`src/rtl/id_decode_queue.sv`:
```
// Instruction queue and MIPS field decoder between fetch and register-read.
// Define ID_BRANCH_TARGET_EN to build the jump/branch target adders; otherwise both target ports read 0.
module id_decode_queue #(
  parameter int DEPTH     = 2,
  parameter int IMM_WIDTH = 32
) (
  input  logic                     clk,
  input  logic                     rst,
  input  logic                     in_valid,
  output logic                     in_ready,
  input  logic [31:0]              in_instr,
  input  logic [31:0]              in_pc,
  input  logic                     flush,
  output logic                     out_valid,
  input  logic                     out_ready,
  output logic [5:0]               opcode,
  output logic [4:0]               rs,
  output logic [4:0]               rt,
  output logic [4:0]               rd,
  output logic [4:0]               shamt,
  output logic [5:0]               funct,
  output logic [15:0]              immediate,
  output logic [25:0]              address,
  output logic [IMM_WIDTH-1:0]     imm_ext,
  output logic [1:0]               instr_type,
  output logic [31:0]              out_pc,
  output logic [31:0]              jump_target,
  output logic [31:0]              branch_target,
  output logic [$clog2(DEPTH):0]   count
);

  localparam int PW = $clog2(DEPTH);
  localparam int CW = PW + 1;

  typedef enum logic [1:0] {
    TYPE_R = 2'd0,
    TYPE_I = 2'd1,
    TYPE_J = 2'd2
  } instr_type_e;

  logic [31:0]   instr_mem_q [DEPTH];
  logic [31:0]   pc_mem_q    [DEPTH];
  logic [PW-1:0] wr_ptr_q, wr_ptr_d;
  logic [PW-1:0] rd_ptr_q, rd_ptr_d;
  logic [CW-1:0] count_q, count_d;
  logic          push, pop;
  logic [31:0]   head_instr, head_pc;
  instr_type_e   type_d;

  assign in_ready  = (count_q < CW'(DEPTH));
  assign out_valid = (count_q != '0);
  assign push      = in_valid && in_ready;
  assign pop       = out_valid && out_ready;
  assign count     = count_q;

  always_comb begin
    wr_ptr_d = wr_ptr_q;
    rd_ptr_d = rd_ptr_q;
    count_d  = count_q;
    if (flush) begin
      wr_ptr_d = '0;
      rd_ptr_d = '0;
      count_d  = '0;
    end else begin
      if (push) wr_ptr_d = wr_ptr_q + PW'(1);
      if (pop)  rd_ptr_d = rd_ptr_q + PW'(1);
      case ({push, pop})
        2'b10:   count_d = count_q + CW'(1);
        2'b01:   count_d = count_q - CW'(1);
        default: count_d = count_q;
      endcase
    end
  end

  // NOTE: sequential state uses non-blocking assignments so every register samples pre-edge values.
  always_ff @(posedge clk or posedge rst) begin
    if (rst) begin
      wr_ptr_q <= '0;
      rd_ptr_q <= '0;
      count_q  <= '0;
    end else begin
      wr_ptr_q <= wr_ptr_d;
      rd_ptr_q <= rd_ptr_d;
      count_q  <= count_d;
    end
  end

  // NOTE: the storage array has no reset; out_valid gates every read, so stale contents are never visible.
  always_ff @(posedge clk) begin
    if (push && !flush) begin
      instr_mem_q[wr_ptr_q] <= in_instr;
      pc_mem_q[wr_ptr_q]    <= in_pc;
    end
  end

  assign head_instr = out_valid ? instr_mem_q[rd_ptr_q] : 32'd0;
  assign head_pc    = out_valid ? pc_mem_q[rd_ptr_q]    : 32'd0;

  assign opcode    = head_instr[31:26];
  assign rs        = head_instr[25:21];
  assign rt        = head_instr[20:16];
  assign rd        = head_instr[15:11];
  assign shamt     = head_instr[10:6];
  assign funct     = head_instr[5:0];
  assign immediate = head_instr[15:0];
  assign address   = head_instr[25:0];
  assign out_pc    = head_pc;

  // Logical immediates (ANDI/ORI/XORI) zero-extend; everything else sign-extends.
  always_comb begin
    if (opcode inside {6'h0C, 6'h0D, 6'h0E}) imm_ext = IMM_WIDTH'(immediate);
    else                                     imm_ext = IMM_WIDTH'($signed(immediate));
  end

  always_comb begin
    type_d = TYPE_I;
    if (opcode == 6'h00)                         type_d = TYPE_R;
    else if (opcode inside {6'h02, 6'h03})       type_d = TYPE_J;
  end
  assign instr_type = type_d;

`ifdef ID_BRANCH_TARGET_EN
  logic [31:0] pc4;
  assign pc4           = head_pc + 32'd4;
  assign jump_target   = out_valid ? {pc4[31:28], address, 2'b00} : 32'd0;
  assign branch_target = out_valid ? pc4 + {{14{immediate[15]}}, immediate, 2'b00} : 32'd0;
`else
  assign jump_target   = 32'd0;
  assign branch_target = 32'd0;
`endif

endmodule
```
`config.mk`:
```
export PLATFORM = ihp-sg13g2
export DESIGN_NAME = id_decode_queue
export DESIGN_NICKNAME = d
export VERILOG_FILES = /design/src/rtl/id_decode_queue.sv
export SDC_FILE = /design/constraint.sdc
export NUM_CORES = 1
export LEC_CHECK = 0
export ABC_CLOCK_PERIOD_IN_PS = 1600
export BUFFER_PORTS_ARGS = -buffer_cell sg13g2_buf_2
export CORE_MARGIN = 24
export CORE_UTILIZATION = 30
export DETAILED_ROUTE_END_ITERATION = 10
export SETUP_SLACK_MARGIN = 0.1
export SYNTH_ARGS = -nofsm -noshare
export SYNTH_HDL_FRONTEND = slang
export SYNTH_SLANG_ARGS = --single-unit
export TNS_END_PERCENT = 50
```
`constraint.sdc`:
```
create_clock -name clk -period 1.6 [get_ports clk]
set_clock_uncertainty 0.05 [all_clocks]
set_input_delay 0.16 -clock clk [delete_from_list [all_inputs] [get_ports clk]]
set_output_delay 0.16 -clock clk [all_outputs]
set_load 0.02 [all_outputs]
```
Yosys cells after proc, flatten, opt, wreduce, memory -nomap -nowiden
Memory sizes are Yosys's and may differ from the RTL's.
Index checks and enable logic that the tools add are counted.
Widths: inputs -> output; s select.
Word-level totals
  flip-flop bits (word level): 4
  bits in writable memories: 128
  output and inout port bits: 208
  logic and storage cells: 41
  memories: 2
Operators by class
  add/subtract/negate cells: 4
  order comparisons: 1
  equal/unequal tests: 7
  mux-type cells: 13
  reduce and logical (&&, ||, !) cells: 11
Memories
  instr_mem_q: words 2, bits a word 32, read ports 1, clocked after memory_dff 0, write ports 1, RTL line 41  | logic [31:0] instr_mem_q [DEPTH];
  pc_mem_q: words 2, bits a word 32, read ports 1, clocked after memory_dff 0, write ports 1, RTL line 42  | logic [31:0] pc_mem_q [DEPTH];
Operators with widths (number)
  $mux 32: 3
  $eq 6x4->1 const B: 3
  $eq 6x2->1 const B: 2
  $reduce_bool 2->1: 4
  $logic_not 6->1: 1
  $mux 1: 6
  $mux 2: 3
  $reduce_bool 3->1: 2
  $pmux 2 s2: 1
  $logic_and 1x1->1: 3
  $add 1x1->1 const B: 2
  $add 2x1->2 const B: 1
  $eq 2x1->1 const B: 1
  $eq 2x2->1 const B: 1
  $lt 2x2->1 const B: 1
  $sub 2x1->2 const B: 1
  $logic_not 1->1: 1

Logic depth before layout (Yosys ltp)
Gate-level depths: netlist (run 1).
  word-level depth: 6
  mapped depth: 7
  gate-level depth less buffers: 5

Least setup slack after synthesis (run 1)
OpenSTA, ideal clock, no wires.
  path kind: register -> output
  start: register count_q[1] (netlist: count[1])
  end: output port imm_ext[17]
  arrival time: 1.471 ns
  data required time: 1.390 ns
  slack: -0.081 ns
  stages on the path, launching flop included: 7
  path through: dfrbpq_1 -> nor2_2 -> buf_8 -> a21oi_2 -> nand2_1 -> a221oi_1 -> buf_1
Between the ends
  longest elaborated chain between the ends: 5
  elaborated cells between the ends (all ways): 7
  classes of those cells: eq/ne (3); mux (2); reduce/logical (2)
Ends and longest elaborated chain
  from (decl): RTL line 45  | logic [CW-1:0] count_q, count_d;
  from (signal assigned): RTL line 84  | count_q <= count_d;
  $reduce_bool 2->1 (*): RTL line 51  | assign out_valid = (count_q != '0);
  $mux 32 (*): RTL line 96  | assign head_instr = out_valid ? instr_mem_q[rd_ptr_q] : 32'd0;
  named net opcode[1]: RTL line 16  | output logic [5:0] opcode,
  $eq 6x4->1: RTL line 111  | if (opcode inside {6'h0C, 6'h0D, 6'h0E}) imm_ext = IMM_WIDTH'(immediate);
  $reduce_bool 3->1 (*): RTL line 111
  $mux 32 (*): RTL line 111
  to (decl): RTL line 24  | output logic [IMM_WIDTH-1:0] imm_ext,
The timed path passes the listed nets; every way through them passes the cells marked *.

Worst setup path in the final report (run 1)
  start: register rd_ptr_q
  end: output port imm_ext[24]
Between the ends
  longest elaborated chain between the ends: 5
  elaborated cells between the ends (all ways): 7
  classes of those cells: eq/ne (3); mux (2); reduce/logical (1); memory (1)
Ends and longest elaborated chain
  from (decl): RTL line 44  | logic [PW-1:0] rd_ptr_q, rd_ptr_d;
  from (signal assigned): RTL line 83  | rd_ptr_q <= rd_ptr_d;
  $mem_v2 2x32 (*)
  $mux 32 (*): RTL line 96
  $eq 6x4->1: RTL line 111
  $reduce_bool 3->1: RTL line 111
  $mux 32 (*): RTL line 111
Mark *: on every way between the ends. The rest lies on a longest branch, timed or not.

==> results_dict.tcl, run 1 <==
set metrics [dict create \
    cpMaxStageDelayCell "dfrbpq_2" \
    drtAntennaViolNets 0 \
    seq_area_frac_synth_pct 51.41 \
    start_util_pct 30.71 \
    wl_per_cell_um 27.19 \
    route.detailed.drc 0 \
    p_switching_uw 2548 \
    gp_congestion 0.6235 \
    tapCellCount 0 \
    p_comb_share_pct 18.3 \
    synthTopCellsByCount "buf_1, dfrbpq_1, mux2_1" \
    dpl.hpwl_mm 22.55 \
    crit_fanout 8 \
    p_leak_uw 1.582 \
    gr-usage-metal4_pct 0 \
    antenna_found_initial 0 \
    final_area_mm2 0.01868 \
    slew-limit-headroom_pct 89.50 \
    syn_to_final_growth_pct 48.48 \
    drtPass1Iterations 4 \
    maxCapViolations 0 \
    vias_per_cell 4.747 \
    final_layout_size_suffix_gt1_share_pct 32.38 \
    boundaryPins 277 \
    grt_pass1_wl_mm 41.91 \
    crit_buf_inv 4 \
    routedLengthmetal2_mm 16.09 \
    grt_max_degree 17 \
    root_buffer "buf_8" \
    path_clk_slew_ns 0.03 \
    p_seq_share_pct 47.8 \
    p_int_uw 9896 \
    synth_cell_types 29 \
    synth_top_area_cell "dfrbpq_1" \
    fmax_mhz 597.2 \
    grt_overflow 0 \
    finalPower_uw 12450 \
    multiInputGateArea_mm2 0.004384 \
    cts_buffers 49 \
    cp_common_cell "buf_8" \
    switching_share_pct 20.48 \
    fin_crit_sh_pct 104.6 \
    yosys_warnings 1 \
    hold_ws_ns 0.04765 \
    hold_viol 0 \
    seqCellArea_mm2 0.006472 \
    finalWorstSetupSlack_ns -0.07438 \
    hold_path_class "in -> async" \
    synth_compound_area_share_pct 5.034 \
    syn_inst 654 \
    fin_cells 1087 \
    placed_area_mm2 0.01455 \
    clock_power_share_pct 33.9 \
    finalWirelength_mm 29.55 \
    power.density_mw_per_mm2 666.3 \
    cts_htree_levels 5 \
    synth_most_common_cell "buf_1" \
    path_delay_family "buffers and inverters" \
    ys_ff_latch 132 \
    violations "max-fanout violations, negative setup slack" \
    use_metal2_pct 13.95 \
    slew_violations 0 \
    syn_avg_cell_area_um2 19.23 \
    synth.mux.area_fraction_pct 18.90 \
    die_h_um 252.8 \
    metal4_length_um 104 \
    grt.total_usage_pct 5.829 \
    vias 5160 \
    setup_viol 16 \
    worst-setup-path-type "reg -> out" \
    cp_data_arrival_time_ns 1.46 \
    fill_cells 2329 \
    critPathMaxStageDelay_ns 0.23 \
    grt_pass1_vias 5519 \
    fin_crit_ns 1.674 \
    yosys.area_share.simple_pct 9.462 \
    worstSetupStartpointType "flop" \
    dr_wl_metal3_mm 13.35 \
    synth_area_mm2 0.01258 \
    worstPathRequired_ns 1.39 \
    synth.area.top_cells "dfrbpq_1, mux2_1, buf_1, buf_16, a21oi_1" \
    crit_path_end_kind "output port" \
    fp.dieW_um 252.8 \
    synthXorXnorAreaFrac_pct 0.2308 \
    io_buffer_count 212 \
    grt_util_metal3_pct 9.774 \
    rsz0062_at_grt "yes" \
    busiest_layer "Metal2" \
    n_antenna_cell 0 \
    clock-sinks 132 \
    insertion_delay_ns 0.37 \
    synth_top_area_share_pct 51.41 \
    nets 1151 \
    core_mm2 0.04097 \
    fp.dieArea_mm2 0.06389 \
    status "finished, violations left" \
    rows 53 \
    cts_tree "done" \
    ir_worst_vdd_uv 6048 \
    drv_fanout 1 \
    synth_comb_area_leader "multiplexers" \
    first_iter_violations 199 \
    place_inst 945 \
    clk_path_buf_depth 3 \
    path_cells "buf_8 -> nand2b_1 -> a21oi_2 -> nand2_1 -> a221oi_1 -> buf_2 -> buf_16 -> buf_8" \
    fin_util_pct 45.59 \
    worstMarginPinSlew_ns 0.2633 \
    synth_ff_type "dfrbpq_1" \
]
## cells in the final DEF (no fill, tap or decap), types with 3 or more instances in the layout
master / Yosys / final
mux2_1: 131 / 131
dlygate4sd3_1: 0 / 68
nand2_2: 1 / 3
inv_1: 4 / 8
nand2b_1: 61 / 61
nor2_1: 6 / 5
dfrbpq_1: 132 / 129
a21oi_2: 2 / 28
buf_2: 7 / 192
tiehi: 1 / 128
buf_1: 147 / 34
a21oi_1: 62 / 36
buf_8: 4 / 88
o21ai_1: 3 / 3
dfrbpq_2: 0 / 3
buf_4: 1 / 4
buf_16: 13 / 25
tielo: 1 / 64
nand2_1: 63 / 61
## registers in the layout, summed over array words and instances, names as in the netlist
signal	count
rd_ptr_q	1
wr_ptr_q	1
count	2
pc_mem_q	64
instr_mem_q	64
## logic make-up after synthesis
| group | count (synthesis) |
|---|---|
| mux | 131 |
| simple gates | 141 |
| flops | 132 |
| other cells | 2 |
| xor+xnor | 2 |
| buf+inv | 178 |
| compound gates | 68 |
## layer usage
layer | share of wire (%) | vias to the layer above
Metal1 | - | 2811
Metal2 | 54 | 2333
Metal3 | 45 | 16
Metal4 | 0.35 | 0
Metal5 | 0 | -
## power by group through the flow
stage / sequential [uW] / combinational (uW) / clock (uW)
6_report: 5950 / 2280 / 4220
5_1_grt: 6030 / 2450 / 4470
4_1_cts: 5960 / 2000 / 4290
3_5_place_dp: 5990 / 1750 / 0
3_3_place_gp: 5980 / 1730 / 0
2_1_floorplan: 5860 / 1400 / 0
## timing repair
item,in CTS,in global routing
pin swaps,5,7
hold buffers,68,0
hold endpoints to repair,132,0
setup buffers,8,10
endpoints found under the setup margin,134,134
resized for setup,61,90
## final cells by class
cell class                      count  share of cell area [%]
Clock inverter                      4                  0.1166
Clock buffer                       52                   8.170
Timing Repair Buffer              359                   25.92
Inverter                            6                  0.2137
Sequential cell                   132                   34.65
Tie cell                          192                   7.461
Multi-Input combinational cell    342                   23.47
## worst paths after layout
path / depth (start not counted) / end / slack, ns / startpoint
max: 8 / imm_ext[24] / -0.07 / rd_ptr_q
min: 2 / wr_ptr_q / 0.05 / rst
max reg2reg: 6 / pc_mem_q[0][14] / 0.33 / count[1]
min reg2reg: 1 / pc_mem_q[0][12] / 0.26 / pc_mem_q[0][12]
max in group asynchronous: 2 / rd_ptr_q / 1.43 / rst
min in group clk: 1 / pc_mem_q[0][12] / 0.26 / pc_mem_q[0][12]
## per-stage QoR
stage / setup WS (ns) / setup TNS, ns
finish: -0.07438 / -1.113
global route: -0.1860 / -4.236
CTS: -0.07120 / -1.382
detailed placement: 0.1324 / 0
global placement: 0.1223 / 0
floorplan: -0.01059 / -0.1482
(Power assumes the default switching activity.)
==> run 2, diff against run 1 <==
--- a/config.mk
+++ b/config.mk
@@ -9,7 +9,10 @@
 export BUFFER_PORTS_ARGS = -buffer_cell sg13g2_buf_2
 export CORE_MARGIN = 24
 export CORE_UTILIZATION = 30
+export CTS_CLUSTER_SIZE = 7
 export DETAILED_ROUTE_END_ITERATION = 10
+export MAX_ROUTING_LAYER = Metal4
+export RECOVER_POWER = 25
 export SETUP_SLACK_MARGIN = 0.1
 export SYNTH_ARGS = -nofsm -noshare
 export SYNTH_HDL_FRONTEND = slang
==> run 2 against run 1 <==
  * The flow still finishes with violations (max-fanout violations, negative setup slack)
  * Maximum frequency is essentially flat
  * Sequential power is essentially flat
  * Final area grew 0.30%
  * Global-route usage grew 2.2 points
  * Register-to-register slack is essentially flat
  * Highest routed layer unchanged
  * Largest power group unchanged
  * Total power grew 0.20%
==> results_dict.tcl, run 2 (synthesized netlist as in run 1, its figures left out) <==
set metrics [dict create \
    status "finished, violations left" \
    violations "max-fanout violations, negative setup slack" \
    grt_overflow 0 \
    start_util_pct 30.71 \
    antenna_found_initial 0 \
    core_mm2 0.04097 \
    mostFrequentLayoutCell "buf_2" \
    finalPower_uw 12470 \
    crit_path_end_kind "output port" \
    die_h_um 252.8 \
    drv_fanout 1 \
    tapCellCount 0 \
    fin_util_pct 45.73 \
    syn_to_final_growth_pct 48.93 \
    vias_per_cell 4.713 \
    finalWirelength_mm 29.70 \
    root_buffer "buf_8" \
    dr_wl_metal3_mm 13.33 \
    finalWorstSetupSlack_ns -0.07570 \
    grt_max_degree 17 \
    clk_path_buf_depth 3 \
    worstPathRequired_ns 1.39 \
    clock-sinks 132 \
    gp_congestion 0.7844 \
    drtAntennaViolNets 0 \
    cp_data_arrival_time_ns 1.47 \
    maxCapViolations 0 \
    io_buffer_count 212 \
    rsz0062_at_grt "yes" \
    insertion_delay_ns 0.36 \
    layout_common_cells "buf_2, mux2_1, dfrbpq_1" \
    first_iter_violations 189 \
    path_clk_slew_ns 0.03 \
    grt_pass1_wl_mm 42.06 \
    metal4_length_um 79 \
    grt.total_usage_pct 8.067 \
    drtPass1Iterations 4 \
    fin_crit_ns 1.676 \
    wl_per_cell_um 27.38 \
    worstMarginPinSlew_ns 0.2615 \
    slew-limit-headroom_pct 89.57 \
    hold_path_class "in -> async" \
    fp.dieW_um 252.8 \
    route.detailed.drc 0 \
    ir_worst_vdd_uv 6039 \
    p_leak_uw 1.580 \
    cts_tree "done" \
    fin_crit_sh_pct 104.7 \
    worst-setup-path-type "reg -> out" \
    vias 5114 \
    routedLengthmetal2_mm 16.29 \
    cts_buffers 49 \
    setup_viol 16 \
    fmax_mhz 596.8 \
    worstSetupStartpointType "flop" \
    hold_viol 0 \
    fin_setup_tns_ns -1.132 \
    crit_fanout 8 \
    slew_violations 0 \
    final_layout_size_suffix_gt1_share_pct 32.26 \
    rows 53 \
    nets 1149 \
    boundaryPins 277 \
    cts_htree_levels 5 \
    grt_pass1_vias 5545 \
    hold_ws_ns 0.04797 \
    n_antenna_cell 0 \
    dpl.hpwl_mm 22.55 \
    power.density_mw_per_mm2 665.7 \
    fp.dieArea_mm2 0.06389 \
]
==> run 2: cell count changes in the layout (fill, tap and decap cells not counted), sizes merged <==
cell | before | now
buf | 343 | 341
==> run 2: timing repair <==
| action | in CTS | in global routing |
|---|---|---|
| setup endpoints to repair | 134 | 134 |
| setup buffers | 8 | 8 |
| hold buffers | 68 | 0 |
| gates resized for setup | 61 | 94 |
| cloned | 0 | 0 |
| endpoints found under the hold margin | 132 | 0 |
| pin swaps | 5 | 7 |
==> run 2: worst paths after layout <==
kind / start / end / slack [ns] / cells past startpoint
max: rd_ptr_q / imm_ext[24] / -0.08 / 8
min: rst / wr_ptr_q / 0.05 / 2
max reg2reg: count[1] / pc_mem_q[0][14] / 0.32 / 6
min reg2reg: pc_mem_q[0][12] / pc_mem_q[0][12] / 0.26 / 1
max in group asynchronous: rst / rd_ptr_q / 1.43 / 2
min in group clk: pc_mem_q[0][12] / pc_mem_q[0][12] / 0.26 / 1
==> run 2: final cells by class <==
cell class	instances	area, um2
inverters	6	39.92
tie cells	192	1393
fillers	2324	22230
clock buffers	52	1526
flip-flops and latches	132	6472
repair buffers	357	4897
clock inverters	4	21.77
multi-input cells	342	4384
==> run 2: stage by stage <==
step                cells  worst slack, ns  instance area [um2]
finish               1085         -0.07570                18730
global route         1085          -0.1859                18730
CTS                  1077         -0.07120                17690
detailed placement    945           0.1324                14550
global placement      945           0.1223                14550
floorplan             844         -0.01059                14000
==> run 2: where the power goes <==
part | switching [uW] | internal (uW) | total (uW)
combinational | 1010 | 1290 | 2300
clock | 1240 | 2990 | 4220
sequential | 316 | 5630 | 5950
total | 2560 | 9910 | 12500
==> run 2: metal layers <==
layer | share of wire (%) | up-vias | track usage (%)
Metal1 | - | 2807 | -
Metal2 | 55 | 2289 | 13.97
Metal3 | 45 | 18 | 9.769
Metal4 | 0.27 | 0 | 0
Metal5 | 0 | - | -
==> run 2: critical path, stage by stage, from the launching register on <==
cell and delay [ns]:
dfrbpq_2 0.23, buf_8 0.10, nand2b_1 0.09, a21oi_2 0.08, nand2_1 0.07, a221oi_1 0.20
buf_2 0.15, buf_16 0.09, buf_8 0.08
